$ cat config.mk
export PLATFORM = ihp-sg13g2
export DESIGN_NAME = img2col_layer_sched
export DESIGN_NICKNAME = d
export VERILOG_FILES = /design/src/rtl/img2col_layer_sched_pkg.sv /design/src/rtl/img2col_layer_sched_derive.sv /design/src/rtl/img2col_layer_sched.sv
export SDC_FILE = /design/constraint.sdc
export NUM_CORES = 1
export LEC_CHECK = 0
export BUFFER_PORTS_ARGS = -buffer_cell sg13g2_buf_4
export CAP_MARGIN = 20
export CORE_MARGIN = 22
export CORE_UTILIZATION = 40
export CTS_CLUSTER_DIAMETER = 40
export DETAILED_ROUTE_END_ITERATION = 8
export PLACE_DENSITY = 0.68
export SETUP_SLACK_MARGIN = 0.15
export SLEW_MARGIN = 25
export SYNTH_ARGS = -nofsm -noshare
export SYNTH_HDL_FRONTEND = slang
export SYNTH_HIERARCHICAL = 1
export SYNTH_SLANG_ARGS = --single-unit
$ cat constraint.sdc
create_clock -name clk -period 3.05 [get_ports clk]
set_clock_uncertainty 0.05 [all_clocks]
set_input_delay 0.61 -clock clk [delete_from_list [all_inputs] [get_ports clk]]
set_output_delay 0.61 -clock clk [all_outputs]
set_load 0.1 [all_outputs]
$ cat src/rtl/img2col_layer_sched_pkg.sv
// Shared definitions for the Img2Col layer sequencer: the packed layer-entry
// field layout, the sequencer state encoding and the default beat width.
package img2col_layer_sched_pkg;

    // Bytes per 64-bit beat
    localparam int LANE_DEFAULT = 8;

    // Packed layer-config entry layout
    localparam int ENTRY_W      = 48;
    localparam int STRIDE_LSB   = 44;
    localparam int STRIDE_W     = 4;
    localparam int KERNEL_LSB   = 40;
    localparam int KERNEL_W     = 4;
    localparam int IN_SIZE_LSB  = 30;
    localparam int IN_SIZE_W    = 10;
    localparam int IN_CH_LSB    = 20;
    localparam int IN_CH_W      = 10;
    localparam int OUT_CH_LSB   = 10;
    localparam int OUT_CH_W     = 10;
    localparam int OUT_SIZE_LSB = 0;
    localparam int OUT_SIZE_W   = 10;

    // Sequencer states
    typedef enum logic [2:0] {
        ST_IDLE   = 3'd0,
        ST_LOAD   = 3'd1,
        ST_START  = 3'd2,
        ST_RUN    = 3'd3,
        ST_NEXT   = 3'd4,
        ST_FINISH = 3'd5
    } sched_state_t;

endpackage

$ cat src/rtl/img2col_layer_sched_derive.sv
// Combinational derived-count calculator for one layer entry.
// LANE must be a power of two, so every division by LANE is a right shift.
module img2col_cfg_derive
    import img2col_layer_sched_pkg::*;
#(
    parameter int LANE = LANE_DEFAULT
) (
    input  logic [3:0]  stride,
    input  logic [3:0]  kernel,
    input  logic [9:0]  in_size,
    input  logic [9:0]  in_ch,
    input  logic [9:0]  out_ch,
    input  logic [9:0]  out_size,
    output logic [15:0] window_size,
    output logic [9:0]  sliding_size,
    output logic [15:0] in_col_times,
    output logic [9:0]  out_col_times,
    output logic [9:0]  out_ch_times,
    output logic [9:0]  out_row_times,
    output logic        cfg_ok
);

    localparam int          LANE_SH = $clog2(LANE);
    localparam logic [10:0] LANE_M1 = 11'(LANE - 1);

    logic [9:0] sliding_s;

    // Derived counts; sums are widened by one bit so the ceiling cannot wrap
    always_comb begin
        sliding_s     = in_ch >> LANE_SH;
        sliding_size  = sliding_s;
        window_size   = 16'(kernel) * 16'(sliding_s);
        in_col_times  = 16'(in_size) * 16'(sliding_s);
        out_col_times = 10'(({1'b0, out_size} + LANE_M1) >> LANE_SH);
        out_ch_times  = 10'(({1'b0, out_ch} + LANE_M1) >> LANE_SH);
        out_row_times = out_size;
        cfg_ok        = ((in_ch & LANE_M1[9:0]) == 10'd0) &&
                        (kernel != 4'd0) && (stride != 4'd0) &&
                        (out_size != 10'd0);
    end

endmodule

$ cat src/rtl/img2col_layer_sched.sv
// Layer sequencer for the Img2Col datapath: holds a small table of layer
// configurations and walks through the first num_layers entries, loading
// each one, pulsing i2c_start and waiting for the final output handshake.
module img2col_layer_sched
    import img2col_layer_sched_pkg::*;
#(
    parameter int NUM_ENTRIES = 4,
    parameter int LANE        = LANE_DEFAULT,
    localparam int AW         = $clog2(NUM_ENTRIES)
) (
    input  logic              clk,
    input  logic              reset,
    input  logic              cfg_we,
    input  logic [AW-1:0]     cfg_addr,
    input  logic [47:0]       cfg_wdata,
    input  logic              go,
    input  logic [AW:0]       num_layers,
    input  logic              abort,
    input  logic              i2c_last,
    input  logic              i2c_valid,
    input  logic              i2c_ready,
    output logic              i2c_start,
    output logic [3:0]        stride,
    output logic [3:0]        kernel_size,
    output logic [9:0]        in_size,
    output logic [9:0]        in_ch,
    output logic [9:0]        out_ch,
    output logic [9:0]        out_size,
    output logic [15:0]       window_size,
    output logic [9:0]        sliding_size,
    output logic [15:0]       in_col_times,
    output logic [9:0]        out_col_times,
    output logic [9:0]        out_row_times,
    output logic [9:0]        out_ch_times,
    output logic              busy,
    output logic              done,
    output logic              err,
    output logic [AW-1:0]     layer_idx
);

    sched_state_t state_r, state_n;

    logic [ENTRY_W-1:0] table_r [NUM_ENTRIES];
    logic [ENTRY_W-1:0] entry_s;
    logic [AW:0]        num_layers_r;
    logic [AW-1:0]      layer_idx_r;
    logic               busy_r, done_r, err_r, start_r;

    logic               accept_s, err_set_s, adv_s, range_ok_s, last_layer_s, hs_s;

    logic [3:0]  f_stride_s, f_kernel_s;
    logic [9:0]  f_in_size_s, f_in_ch_s, f_out_ch_s, f_out_size_s;
    logic [15:0] d_window_s, d_in_col_s;
    logic [9:0]  d_sliding_s, d_out_col_s, d_out_ch_s, d_out_row_s;
    logic        d_ok_s;

    // Field extraction of the entry being loaded
    always_comb begin
        entry_s      = table_r[layer_idx_r];
        f_stride_s   = entry_s[STRIDE_LSB   +: STRIDE_W];
        f_kernel_s   = entry_s[KERNEL_LSB   +: KERNEL_W];
        f_in_size_s  = entry_s[IN_SIZE_LSB  +: IN_SIZE_W];
        f_in_ch_s    = entry_s[IN_CH_LSB    +: IN_CH_W];
        f_out_ch_s   = entry_s[OUT_CH_LSB   +: OUT_CH_W];
        f_out_size_s = entry_s[OUT_SIZE_LSB +: OUT_SIZE_W];
    end

    img2col_cfg_derive #(.LANE(LANE)) u_derive (
        .stride        (f_stride_s),
        .kernel        (f_kernel_s),
        .in_size       (f_in_size_s),
        .in_ch         (f_in_ch_s),
        .out_ch        (f_out_ch_s),
        .out_size      (f_out_size_s),
        .window_size   (d_window_s),
        .sliding_size  (d_sliding_s),
        .in_col_times  (d_in_col_s),
        .out_col_times (d_out_col_s),
        .out_ch_times  (d_out_ch_s),
        .out_row_times (d_out_row_s),
        .cfg_ok        (d_ok_s)
    );

    // Qualifiers used by the next-state logic
    always_comb begin
        range_ok_s   = (num_layers != '0) && (num_layers <= (AW+1)'(NUM_ENTRIES));
        last_layer_s = (({1'b0, layer_idx_r} + (AW+1)'(1)) == num_layers_r);
        hs_s         = i2c_last & i2c_valid & i2c_ready;
    end

    // Next-state logic; abort outranks every other event outside IDLE
    always_comb begin
        state_n   = state_r;
        accept_s  = 1'b0;
        err_set_s = 1'b0;
        adv_s     = 1'b0;
        case (state_r)
            ST_IDLE: begin
                if (go) begin
                    if (range_ok_s) begin
                        accept_s = 1'b1;
                        state_n  = ST_LOAD;
                    end else begin
                        err_set_s = 1'b1;
                    end
                end else begin
                    state_n = ST_IDLE;
                end
            end
            ST_LOAD: begin
                if (abort) begin
                    state_n = ST_FINISH;
                end else if (!d_ok_s) begin
                    err_set_s = 1'b1;
                    state_n   = ST_FINISH;
                end else begin
                    state_n = ST_START;
                end
            end
            ST_START: begin
                if (abort) begin
                    state_n = ST_FINISH;
                end else begin
                    state_n = ST_RUN;
                end
            end
            ST_RUN: begin
                if (abort) begin
                    state_n = ST_FINISH;
                end else if (hs_s) begin
                    state_n = ST_NEXT;
                end else begin
                    state_n = ST_RUN;
                end
            end
            ST_NEXT: begin
                if (abort) begin
                    state_n = ST_FINISH;
                end else if (last_layer_s) begin
                    state_n = ST_FINISH;
                end else begin
                    adv_s   = 1'b1;
                    state_n = ST_LOAD;
                end
            end
            ST_FINISH: begin
                state_n = ST_IDLE;
            end
            default: begin
                state_n = ST_IDLE;
            end
        endcase
    end

    // State register and registered control outputs
    always_ff @(posedge clk) begin
        if (reset) begin
            state_r      <= ST_IDLE;
            busy_r       <= 1'b0;
            done_r       <= 1'b0;
            start_r      <= 1'b0;
            err_r        <= 1'b0;
            layer_idx_r  <= '0;
            num_layers_r <= '0;
        end else begin
            state_r <= state_n;
            busy_r  <= (state_n != ST_IDLE);
            done_r  <= (state_n == ST_FINISH);
            start_r <= (state_n == ST_START);
            if (accept_s) begin
                err_r        <= 1'b0;
                layer_idx_r  <= '0;
                num_layers_r <= num_layers;
            end else begin
                if (err_set_s) begin
                    err_r <= 1'b1;
                end else begin
                    err_r <= err_r;
                end
                if (adv_s) begin
                    layer_idx_r <= layer_idx_r + AW'(1);
                end else begin
                    layer_idx_r <= layer_idx_r;
                end
            end
        end
    end

    // Layer-config table; writes are only accepted while idle
    always_ff @(posedge clk) begin
        if (reset) begin
            for (int i = 0; i < NUM_ENTRIES; i++) begin
                table_r[i] <= '0;
            end
        end else if (cfg_we && (state_r == ST_IDLE)) begin
            table_r[cfg_addr] <= cfg_wdata;
        end
    end

    // Config outputs captured in LOAD and held until the next LOAD
    always_ff @(posedge clk) begin
        if (reset) begin
            stride        <= '0;
            kernel_size   <= '0;
            in_size       <= '0;
            in_ch         <= '0;
            out_ch        <= '0;
            out_size      <= '0;
            window_size   <= '0;
            sliding_size  <= '0;
            in_col_times  <= '0;
            out_col_times <= '0;
            out_row_times <= '0;
            out_ch_times  <= '0;
        end else if (state_r == ST_LOAD) begin
            stride        <= f_stride_s;
            kernel_size   <= f_kernel_s;
            in_size       <= f_in_size_s;
            in_ch         <= f_in_ch_s;
            out_ch        <= f_out_ch_s;
            out_size      <= f_out_size_s;
            window_size   <= d_window_s;
            sliding_size  <= d_sliding_s;
            in_col_times  <= d_in_col_s;
            out_col_times <= d_out_col_s;
            out_row_times <= d_out_row_s;
            out_ch_times  <= d_out_ch_s;
        end
    end

    assign i2c_start = start_r;
    assign busy      = busy_r;
    assign done      = done_r;
    assign err       = err_r;
    assign layer_idx = layer_idx_r;

endmodule
-- Yosys cells after proc, flatten, opt, wreduce, memory -nomap -nowiden
Memories as Yosys holds them, arrays and structs flattened. A register that Yosys moved wholly into a read port is not among the register bits.
Index checks and enable logic that the tools add are counted.
- bitwise operators: 2
- equal/unequal tests: 7
- magnitude comparators: 1
- reductions and logical operators: 14
- muxes and demuxes: 31
- $mul: 2
- $add $sub $neg: 4
- operator list (cell ; count):
    $mux W48 ; 1
    $reduce_or A48 Y1 ; 1
    $mux W3 ; 9
    $add A10 B3 Y11 const B ; 2
    $mul A10 B7 Y16 ; 1
    $mux W1 ; 16
    $pmux W3 S5 ; 1
    $mul A4 B7 Y11 ; 1
    $logic_not A10 Y1 ; 1
    $reduce_bool A10 Y1 ; 1
    $eq A3 B2 Y1 const B ; 3
    $reduce_bool A4 Y1 ; 2
    $eq A3 B3 Y1 const B ; 2
    $mux W2 ; 3
    $reduce_bool A3 Y1 ; 2
    $logic_and A1 B1 Y1 ; 5
    $add A2 B1 Y3 const B ; 1
    $eq A3 B1 Y1 const B ; 1
    $eq A3 B3 Y1 ; 1
    $le A3 B3 Y1 const B ; 1
    $logic_not A3 Y1 ; 1
    $add A2 B1 Y2 const B ; 1
    $and A1 B1 Y1 ; 2
    $pmux W1 S2 ; 1
    $reduce_or A2 Y1 ; 1
- register bits after elaboration: 113
- bits of input ports: 61
- RAM bits: 192
- word-level logic and storage cells: 80
- output and inout bits: 126
- memories kept: 1
- memories (memory ; words ; bits a word ; rd ports ; clocked after Yosys merged registers in ; write ports ; RTL line ; source):
    table_r ; 4 ; 48 ; 1 ; 1 ; 4 ; img2col_layer_sched.sv:43 ; logic [ENTRY_W-1:0] table_r [NUM_ENTRIES];

-- Logic depth before layout (Yosys ltp)
Gate-level depths: netlist of the first run.
- depth in word-level cells: 8
- mapped depth: 23
- depth with buffers taken out: 17

-- Modules after synthesis
Netlist of the first run, hierarchy kept.
- modules (own cells, without submodules) (module ; times used ; cells an instance ; sequential area each (um^2) ; area an instance (um^2)):
    img2col_layer_sched ; 1 ; 1468 ; 15970.3 ; 27163.6
    img2col_cfg_derive ; 1 ; 758 ; 0.0 ; 7967.9

-- Worst setup path after synthesis of the first run
OpenSTA, ideal clock, no wires.
- path type: reg2reg
- start: register with a tool-made name
- end: register in_col_times[14]
- required time: 2874 ps
- stages on the path, launching flop included: 23
- setup slack: -141 ps
- path buffers: 5
- data arrival time: 3015 ps
- period minus slack after synthesis: 3191 ps
- setup time: 126 ps
- path through: dfrbpq_1 > buf_1 > buf_4 > buf_2 > mux4_1 > buf_16 > buf_16 > a22oi_1 > o21ai_1 > xnor2_1 > xnor2_1 > xor2_1 > xnor2_1 > xnor2_1 > nand2_2 > and3_1 > or3_1 > a221oi_1 > a21o_1 > a21oi_2 > xnor2_1 > nand2_1 > a21oi_1
- RTL lines (what ; RTL line ; source):
    to (signal assigned) ; img2col_layer_sched.sv:224 ; in_col_times <= d_in_col_s;
    to (decl) ; img2col_layer_sched.sv:31 ; output logic [15:0] in_col_times,

==> results of run 1 <==
-- metrics by stage --
step | setup WS, ps | cells
floorplan | 140 | 2562
global placement | -8.44 | 2836
detailed placement | -109 | 2836
CTS | 118 | 3068
global route | -187 | 3097
finish | -26.6 | 3097
-- cells in the final DEF (no fill, tap or decap), types with 29 or more instances in the layout --
| cell | synthesis | routed |
|---|---|---|
| a21oi_1 | 167 | 165 |
| a22oi_1 | 65 | 65 |
| buf_1 | 105 | 321 |
| buf_16 | 5 | 105 |
| buf_2 | 58 | 56 |
| buf_4 | 14 | 195 |
| buf_8 | 24 | 29 |
| dfrbpq_1 | 326 | 325 |
| inv_1 | 72 | 85 |
| mux4_1 | 48 | 48 |
| nand2_1 | 513 | 492 |
| nand2_2 | 9 | 30 |
| nand2b_1 | 181 | 180 |
| nor2_1 | 48 | 44 |
| o21ai_1 | 215 | 215 |
| tiehi | 1 | 326 |
| xnor2_1 | 108 | 108 |
| xor2_1 | 37 | 37 |
-- path summary, 6_finish.rpt --
path | from | cells past startpoint | slack, ps | to
hold reg to reg | in_col_times[6]$_SDFFE_PP0P_ | 2 | 250 | in_col_times[6]$_SDFFE_PP0P_
setup reg to reg | register | 21 | -30 | in_col_times[11]$_SDFFE_PP0P_
setup / recovery | register | 21 | -30 | in_col_times[11]$_SDFFE_PP0P_
hold / removal | in_col_times[6]$_SDFFE_PP0P_ | 2 | 250 | in_col_times[6]$_SDFFE_PP0P_
-- area by class of cell --
type                       instances  share of cell area, %
clock buffer                     112                   10.4
clock inverter                    35                  0.539
inverter                          72                  0.837
multi-input combinational       1620                   35.5
sequential                       326                   34.1
tie                              338                   5.24
timing repair buffer             594                   13.3
-- worst max-delay path: stages, from the launching register on --
cell and delay, ps:
dfrbpq_2 190, buf_8 100, buf_16 80, mux4_1 290
buf_8 120, buf_1 80, nand2_2 60, nor2_1 40
a221oi_1 240, a21o_1 190, xor2_1 160, xnor2_1 150
o21ai_1 180, nand4_1 230, buf_1 120, buf_2 90
o21ai_1 50, o21ai_1 110, a221oi_1 170, xnor2_1 120
nand2_1 60, a21oi_1 60
-- Yosys cell counts (9+ instances only) --
cell type / count
buf_2: 58
nor2_1: 48
a221oi_1: 21
buf_8: 24
a21o_1: 24
a21oi_1: 167
nand4_1: 19
buf_1: 105
xnor2_1: 108
xor2_1: 37
nand3_1: 21
nand3b_1: 11
or2_1: 16
mux4_1: 48
dfrbpq_1: 326
and2_1: 25
buf_4: 14
nand2b_1: 181
nand2_2: 9
a22oi_1: 65
nand2_1: 513
o21ai_1: 215
inv_1: 72
nor2b_1: 22
nor3_1: 30
-- report_power, final --
group	switching, mW	internal [mW]
combinational	0.583	0.344
clock	1.88	5.16
sequential	0.0551	5.98
-- sequential cells by signal, summed over array words and instances (netlist names), 4 cells and up, named ones only --
name           flops
in_col_times      16
out_size          10
out_ch            10
in_size           10
sliding_size      10
stride             4
in_ch             10
out_row_times     10
window_size       16
table_r          192
out_ch_times      10
kernel_size        4
out_col_times     10
-- cell families (layout without fill, tap and decap cells) --
family / Yosys count / after routing
simple gates: 923 / 923
compound gates: 496 / 496
flops: 326 / 326
buf+inv: 278 / 813
xor+xnor: 145 / 145
mux: 56 / 56
other cells: 2 / 338
-- what timing repair did --
action                     CTS  global route
pin swaps                   60            48
resized for setup           56            31
setup endpoints to repair   13            18
setup buffers               85            29
hold endpoints to repair     0             0
-- layer usage --
metal / vias up / wire length (um) / global-route usage [%]
Metal1: 9107 / - / -
Metal2: 7983 / 42600 / 21.9
Metal3: 413 / 34200 / 13.7
Metal4: 7 / 2430 / 0.0622
Metal5: - / 38 / 0
==> impl_results.md, run 1 <==
- Status: complete, but fails checks
- Failing checks: fanout limit, setup timing
- Crit end category: register
- Mux share of post-synthesis cell area: 5.62%
- FP Rows: 78
- Compound-Gate Fraction of Synth Area: 13.8%
- Type of the most critical hold path: register to register
- Final min period: 3080 ps
- Routed Antenna Nets: 0
- Via count: 17500
- Area leader, netlist: dfrbpq_1
- Synth top area share: 45.5%
- Final Hold Violating Endpoints: 0
- XOR/XNOR share of the synthesized area: 5.99%
- RSZ-0062 raised after global routing: yes
- Warnings, synthesis: 4
- Post-DP HPWL: 61300 um
- Crit Path Class: register to register
- Multi-input gate area: 16600 um^2
- Clk sinks: 326
- Max Cap Viol: 0
- Post-cts hold buffer count: 0
- Sequential cell area: 16000 um^2
- Core Area: 87300 um^2
- Synth cell types: 38
- CTS clk-pin slew, worst paths: 20 ps
- Root Buffer Master: buf_16
- Max-slew violation count: 0
- DR WL/cell: 25.6 um
- Final worst slack: -26.6 ps
- Setup TNS: -49.2 ps
- Post-synthesis register bit count: 326
- Synth Flop Type: dfrbpq_1
- TritonCTS clock tree: built
- Seq/Total Area, Yosys: 45.5%
- Die area: 116000 um^2
- Worst vdd ir: 0.00484 V
- GRT Total Usage: 8.70%
- Routability cong.: 0.516
- IO Count: 187
- Post-DR vias/cell: 5.65
- Placed cell areas: 40400 um^2
- Arr. time, crit path: 3220 ps
- Filler cells: 4787
- Worst-path fanout max: 6
- Initial antenna violation count: 0
- Worst skew pair latency: 320 ps
- Worst path required time: 3200 ps
- Remaining Overflow, GRT: 0
- Clock buffer count from CTS: 88
- Largest net degree at the start of global routing: 17
- Finished Cell Area: 46800 um^2
- Antenna diodes: 0
- Gate Count Post-Synth: 2226
- Tap Cells: 0
- Tcrit/Tclk final: 101%
- Final WL: 79200 um
- Max-fanout violation count: 1
- Avg Cell Area, Syn: 15.8 um^2
- Synth-to-Final Area Change: 33.2%
- Main combinational cell family by area after synthesis: simple AND/OR/NAND/NOR gates
- PwrDens: 299 nW/um^2
- Dominant cells by area after synthesis: dfrbpq_1 45%, nand2_1 11%, o21ai_1 5.6%
- Global-route wire length before repair: 120000 um
- Slew @ Worst Pin: 660 ps
- Layout Nets: 3101
- Detailed Routing Iterations Pass 1: 5
- Util after Layout: 53.6%
- Number of global-route vias before repair: 17600
- Worst hold margin: 246 ps
- Die Wd: 340 um
- Leak: 2870 nW
- H-Tree Depth: 4
- Final Power: 14.0 mW
- DRT iter0 DRCs: 846
- I/O Buffers: 186
- Synth Cell Area: 35100 um^2
- Worst Setup Start Kind: register
- CTS max path bufs: 3
- Final setup fails: 2
- # DRC: 0
- Fmax: 0.325 GHz
- Share of layout cells above drive strength 1: 14.9%
- Post-synthesis simple-gate area fraction: 21.5%
- Slew HR: 73.7%
- Die H: 340 um
- Initial Utilization: 40.2%
No activity file was read; power rests on OpenSTA's default activity.
==> inputs of run 2 (changes only) <==
CORE_MARGIN = unset   (was 22)
==> run 2 against run 1 <==
The run still ends with fanout limit, setup timing unresolved. Non-clock buffer count is 26 higher. Maximum frequency down 2.6%. Routed wire length decreased by 0.74%. Sequential cell count unchanged. Clock power up 2%. Clock-buffer cell count grew 4. Sequential share of layout area down 0.17 points. Register-to-register slack worse by 80 ps. Sequential power is essentially flat. Largest cell class unchanged. Largest power group unchanged.
==> impl_results.md, run 2 (synthesis gave the netlist of run 1 again) <==
- Clock network fraction of total power: 50.7% (was 50.3%)
- Die Wd: 331 um (was 340 um)
- RSZ-0062 raised after global routing: yes (unchanged)
- Die H: 331 um (was 340 um)
- Final Hold Violating Endpoints: 0 (unchanged)
- Hold_sp: in_ch[0]$_SDFFE_PP0P_ (was in_col_times[6]$_SDFFE_PP0P_)
- Routed Antenna Nets: 0 (unchanged)
- Share of layout cells above drive strength 1: 14.5% (was 14.9%)
- Placed cell areas: 40400 um^2 (about the same)
- Worst Hold Depth: 2 (unchanged)
- FP Rows: 78 (unchanged)
- Die area: 110000 um^2 (was 116000 um^2)
- Post-DR vias/cell: 5.66 (was 5.65)
- Max-fanout violation count: 1 (unchanged)
- Largest regs: table_r: 192 flops, in_col_times: 16 flops, window_size: 16 flops (unchanged)
- Reg2reg path depth: 23 (was 21)
- Worst hold margin: 248 ps (was 246 ps)
- H-Tree Depth: 4 (unchanged)
- Combinational power share: 6.6% (about the same)
- Final WL: 78600 um (was 79200 um)
- Arr. time, crit path: 3300 ps (was 3220 ps)
- Top reg by flops: table_r (unchanged)
- Synth-to-Final Area Change: 33.9% (was 33.2%)
- Leak: 2850 nW (was 2870 nW)
- IO Count: 187 (unchanged)
- Layout Nets: 3122 (was 3101)
- Worst-path fanout max: 8 (was 6)
- TritonCTS clock tree: built (unchanged)
- CTS clk-pin slew, worst paths: 20 ps (about the same)
- R2R Setup Slk: -110 ps (was -30 ps)
- Max FFs per register: 192 (unchanged)
- PwrDens: 300 nW/um^2 (was 299 nW/um^2)
- Worst vdd ir: 0.0113 V (was 0.00484 V)
- Filler cells: 4719 (was 4787)
- Sw frac: 17.9% (was 18.0%)
- Core Area: 87200 um^2 (was 87300 um^2)
- Crit end category: register (unchanged)
- Worst Setup Start Kind: register (unchanged)
- Worst path required time: 3190 ps (was 3200 ps)
- Detailed Routing Iterations Pass 1: 5 (unchanged)
- Type of the most critical hold path: register to register (unchanged)
- DR WL/cell: 25.2 um (was 25.6 um)
- Finished Cell Area: 47000 um^2 (was 46800 um^2)
- Max Cap Viol: 0 (unchanged)
- # DRC: 0 (unchanged)
- Number of global-route vias before repair: 17400 (was 17600)
- Psw: 2.52 mW (about the same)
- Via count: 17700 (was 17500)
- Initial antenna violation count: 0 (unchanged)
- Slew HR: 82.7% (was 73.7%)
- GRT Total Usage: 9.05% (was 8.70%)
- DRT iter0 DRCs: 990 (was 846)
- Clk sinks: 326 (unchanged)
- Crit Path Class: register to register (unchanged)
- Commonest cells after routing, fill and taps aside: 500 x nand2_1, 350 x buf_1, 326 x tiehi (was 492 x nand2_1, 326 x tiehi, 325 x dfrbpq_1)
- Final worst slack: -108 ps (was -26.6 ps)
- Hold Path End: in_ch[0]$_SDFFE_PP0P_ (was in_col_times[6]$_SDFFE_PP0P_)
- Clock buffer count from CTS: 83 (was 88)
- CTS max path bufs: 3 (unchanged)
- Most common cell after layout, fill and taps aside: nand2_1 (unchanged)
- Global-route wire length before repair: 119000 um (was 120000 um)
- Fmax: 0.317 GHz (was 0.325 GHz)
- Post-DP HPWL: 60200 um (was 61300 um)
- Status: complete, but fails checks (unchanged)
- Internal cell power: 11.6 mW (was 11.5 mW)
- Antenna diodes: 0 (unchanged)
- Largest net degree at the start of global routing: 17 (unchanged)
- Final Power: 14.1 mW (was 14.0 mW)
- Initial Utilization: 40.3% (was 40.2%)
- Worst r2r dst: in_col_times[14]$_SDFFE_PP0P_ (was in_col_times[11]$_SDFFE_PP0P_)
- I/O Buffers: 186 (unchanged)
- Final setup fails: 8 (was 2)
- Worst skew pair latency: 320 ps (about the same)
- Failing checks: fanout limit, setup timing (unchanged)
- Tcrit/Tclk final: 104% (was 101%)
- Post-cts hold buffer count: 0 (unchanged)
- Root Buffer Master: buf_16 (unchanged)
- Final min period: 3160 ps (was 3080 ps)
- Remaining Overflow, GRT: 0 (unchanged)
- Slew @ Worst Pin: 433 ps (was 660 ps)
- Share of power burned in registers: 42.8% (was 43.1%)
- Tap Cells: 0 (unchanged)
- Max-slew violation count: 0 (unchanged)
- Routability cong.: 0.501 (was 0.516)
run 2: cell count changes in the layout (fill, tap and decap cells not counted), sizes merged:
cell,before,now
buf,706,736
inv,107,101
run 2: stage by stage:
| step | utilization, % | worst slack [ps] | std cells | TNS [ps] |
|---|---|---|---|---|
| final | 54.0 | -108 | 3121 | -543 |
| after CTS | 53.2 | 72.2 | 3070 | 0 |
| after floorplan | - | 140 | 2562 | 0 |
| after global placement | 46.3 | -156 | 2845 | -528 |
| after global routing | 54.0 | -329 | 3121 | -2320 |
| after detailed placement | 46.3 | -299 | 2845 | -1410 |
run 2: power by group through the flow:
stage	combinational [mW]	clock (mW)	sequential, mW
global placement	0.869	0	6.08
floorplan	0.535	0	6.18
CTS	0.902	7.19	6.04
detailed placement	0.882	0	6.08
finish	0.928	7.16	6.04
global route	1.01	7.39	6.05
run 2: layer usage:
| layer | global-route usage, % | wire [um] | vias to the layer above | part of all wire, % |
|---|---|---|---|---|
| Metal4 | 0.541 | 3630 | 4 | 4.6 |
| Metal3 | 13.9 | 33300 | 512 | 42 |
| Metal2 | 22.6 | 41700 | 7991 | 53 |
| Metal1 | - | - | 9163 | - |
| Metal5 | 0 | 3 | - | 0.0038 |
run 2: worst max-delay path by stage:
stage	startpoint	end	slack [ps]	depth (start not counted)
after floorplan	register	in_col_times[14]$_SDFFE_PP0P_	140	22
after global placement	register	state_r[2]$_SDFF_PP0_	-160	14
after detailed placement	register	done$_SDFF_PP0_	-300	14
after CTS	register	in_col_times[14]$_SDFFE_PP0P_	70	20
after global routing	register	in_col_times[7]$_SDFFE_PP0P_	-330	26
final	register	in_col_times[14]$_SDFFE_PP0P_	-110	23
run 2: timing repair:
item	CTS	global route
setup endpoints to repair	23	16
resized for setup	33	49
setup buffers	80	51
pin swaps	56	81
run 2: layout make-up:
cell class	instances	area [um^2]	area share, %
clock buffer	116	5000	10.6
tie	338	2450	5.21
timing repair buffer	620	6410	13.6
sequential	326	16000	33.9
clock inverter	29	223	0.474
multi-input combinational	1620	16600	35.3
inverter	72	394	0.837
run 2: critical path, cell delays in order, from the launching register on:
cell,delay [ps]
dfrbpq_2,230
buf_16,100
mux4_1,260
buf_8,120
buf_4,120
nand4_1,130
o21ai_1,100
buf_2,140
xnor2_1,100
xnor2_1,180
a22oi_1,120
buf_1,100
nand2_1,40
nand4_1,150
o21ai_1,180
a22oi_1,130
buf_1,100
nor2_2,100
a221oi_1,120
a21o_1,140
a21oi_2,80
xnor2_1,100
nand2_1,70
a21oi_1,60
==> inputs of run 3 (changes only) <==
HOLD_SLACK_MARGIN = 0.12   (was unset)
PLACE_DENSITY = 0.66   (was 0.68)
clock period = 3.9 ns   (was 3.05 ns; I/O delays follow)
==> run 3 against run 2 <==
Sequential cell count unchanged. The run ends with fanout limit unresolved. Hold slack lost 0.77 ps. Non-clock buffer count down 206. Routed wire length decreased by 3.8%. Clock-buffer cell count decreased by 2. Critical endpoint unchanged. Highest routed layer unchanged. Critical path depth is 3 lower. Largest cell class unchanged. Global-route usage decreased by 0.21 points.
==> impl_results.md, run 3 (synthesis gave the netlist of run 1 again) <==
- Status: complete, but fails checks (unchanged)
- Failing checks: fanout limit (was fanout limit, setup timing)
- Initial Utilization: 40.3% (unchanged)
- Hold Path End: table_r[0][39]$_SDFFCE_PN0P_ (was in_ch[0]$_SDFFE_PP0P_)
- Filler cells: 4888 (was 4719)
- Via count: 16800 (was 17700)
- Global-route wire length before repair: 117000 um (was 119000 um)
- Worst skew pair latency: 320 ps (about the same)
- Worst Hold Depth: 2 (unchanged)
- Top reg by flops: table_r (unchanged)
- # DRC: 0 (unchanged)
- Layout Nets: 2925 (was 3122)
- Most common cell after layout, fill and taps aside: nand2_1 (unchanged)
- Finished Cell Area: 44800 um^2 (was 47000 um^2)
- Final min period: 3470 ps (was 3160 ps)
- Final setup fails: 0 (was 8)
- Type of the most critical hold path: register to register (unchanged)
- FP Rows: 78 (unchanged)
- Hold_sp: table_r[0][39]$_SDFFCE_PN0P_ (was in_ch[0]$_SDFFE_PP0P_)
- Routability cong.: 0.510 (was 0.501)
- Placed cell areas: 39600 um^2 (was 40400 um^2)
- Share of layout cells above drive strength 1: 12.1% (was 14.5%)
- Max-slew violation count: 0 (unchanged)
- Die area: 110000 um^2 (unchanged)
- Final Hold Violating Endpoints: 0 (unchanged)
- H-Tree Depth: 4 (unchanged)
- R2R Setup Slk: 430 ps (was -110 ps)
- Worst vdd ir: 0.00617 V (was 0.0113 V)
- Remaining Overflow, GRT: 0 (unchanged)
- Slew HR: 76.8% (was 82.7%)
- Number of global-route vias before repair: 17000 (was 17400)
- Clock buffer count from CTS: 92 (was 83)
- Final WL: 75600 um (was 78600 um)
- Post-DP HPWL: 59400 um (was 60200 um)
- DRT iter0 DRCs: 843 (was 990)
- Worst hold margin: 248 ps (about the same)
- Max Cap Viol: 0 (unchanged)
- Synth-to-Final Area Change: 27.6% (was 33.9%)
- Worst-path fanout max: 8 (unchanged)
- Worst path required time: 4050 ps (was 3190 ps)
- PwrDens: 243 nW/um^2 (was 300 nW/um^2)
- Core Area: 87200 um^2 (unchanged)
- Post-DR vias/cell: 5.77 (was 5.66)
- Largest net degree at the start of global routing: 17 (unchanged)
- Fmax: 0.288 GHz (was 0.317 GHz)
- CTS max path bufs: 3 (unchanged)
- Non-Filler Instances: 2914 (was 3121)
- Clk sinks: 326 (unchanged)
- I/O Buffers: 186 (unchanged)
- Crit Path Class: register to register (unchanged)
- Worst Setup Start Kind: register (unchanged)
- Routed Antenna Nets: 0 (unchanged)
- Leak: 2940 nW (was 2850 nW)
- TritonCTS clock tree: built (unchanged)
- IO Count: 187 (unchanged)
- Die H: 331 um (unchanged)
- DR WL/cell: 25.9 um (was 25.2 um)
- Tcrit/Tclk final: 88.9% (was 104%)
- Commonest cells after routing, fill and taps aside: 513 x nand2_1, 326 x tiehi, 325 x dfrbpq_1 (was 500 x nand2_1, 350 x buf_1, 326 x tiehi)
- Post-cts hold buffer count: 0 (unchanged)
- RSZ-0062 raised after global routing: no (was yes)
- Reg2reg path depth: 20 (was 23)
- CTS clk-pin slew, worst paths: 20 ps (about the same)
- Initial antenna violation count: 0 (unchanged)
- Max-fanout violation count: 1 (unchanged)
- GRT Total Usage: 8.83% (was 9.05%)
- Max FFs per register: 192 (unchanged)
- Largest regs: table_r: 192 flops, in_col_times: 16 flops, window_size: 16 flops (unchanged)
- Crit end category: register (unchanged)
- Die Wd: 331 um (unchanged)
- Detailed Routing Iterations Pass 1: 7 (was 5)
- Setup TNS: 0 ps (was -543 ps)
- Antenna diodes: 0 (unchanged)
- Arr. time, crit path: 3610 ps (was 3300 ps)
- Root Buffer Master: buf_16 (unchanged)
- Tap Cells: 0 (unchanged)
- Slew @ Worst Pin: 582 ps (was 433 ps)
- # placed instances: 2753 (was 2845)
- Worst r2r dst: in_col_times[14]$_SDFFE_PP0P_ (unchanged)
==> run 3: worst max-delay path by stage <==
stage / from / to / slack (ps) / cells past startpoint
floorplan: register / in_col_times[14]$_SDFFE_PP0P_ / 710 / 22
global placement: register / in_col_times[15]$_SDFFE_PP0P_ / 440 / 18
detailed placement: register / in_col_times[15]$_SDFFE_PP0P_ / 270 / 18
CTS: register / in_col_times[15]$_SDFFE_PP0P_ / 260 / 18
global route: register / in_col_times[14]$_SDFFE_PP0P_ / 150 / 20
finish: register / in_col_times[14]$_SDFFE_PP0P_ / 430 / 20
==> run 3: repair_timing <==
| item | in CTS | in global routing |
|---|---|---|
| resized for setup | 0 | 3 |
| setup buffers | 0 | 17 |
| setup endpoints to repair | 0 | 4 |
==> run 3: layout make-up <==
| class | count | area, um^2 | area share [%] |
|---|---|---|---|
| inverter | 72 | 392 | 0.875 |
| clock buffer | 114 | 4890 | 10.9 |
| timing repair buffer | 414 | 4410 | 9.85 |
| tie | 338 | 2450 | 5.47 |
| sequential | 326 | 16000 | 35.6 |
| multi-input combinational | 1620 | 16500 | 36.8 |
| clock inverter | 30 | 220 | 0.490 |
==> run 3: per-layer routing <==
metal | vias up | global-route usage, % | wire length, um
Metal5 | - | 0 | 4
Metal2 | 7672 | 21.5 | 39300
Metal4 | 2 | 0.265 | 2420
Metal1 | 8739 | - | -
Metal3 | 400 | 14.3 | 33900
==> run 3: per-stage QoR <==
stage | setup slack (ps) | total power, mW | utilization, %
6_report | 431 | 10.9 | 51.4
3_3_place_gp | 441 | 5.42 | 45.4
2_1_floorplan | 709 | 5.25 | -
4_1_cts | 258 | 10.9 | 51.2
3_5_place_dp | 270 | 5.43 | 45.4
5_1_grt | 148 | 11.2 | 51.4
==> run 3: critical path, stage by stage, from the launching register on <==
cell and delay, ps:
dfrbpq_1 270, buf_2 210, buf_1 130, mux4_1 230, buf_1 230, nand2_1 140
xor2_1 130, xnor2_1 140, xnor2_1 220, nand2b_1 120, a22oi_1 140, o21ai_1 190
nand4_1 310, a221oi_1 160, or3_1 120, a221oi_1 90, a21o_1 150, a21oi_2 70
xnor2_1 100, nand2_1 70, a21oi_1 60
==> run 3: report_power, final <==
part / internal [mW] / switching (mW) / total [mW]
sequential: 4.68 / 0.0437 / 4.72
clock: 4.03 / 1.46 / 5.49
combinational: 0.242 / 0.443 / 0.686
total: 8.95 / 1.95 / 10.9
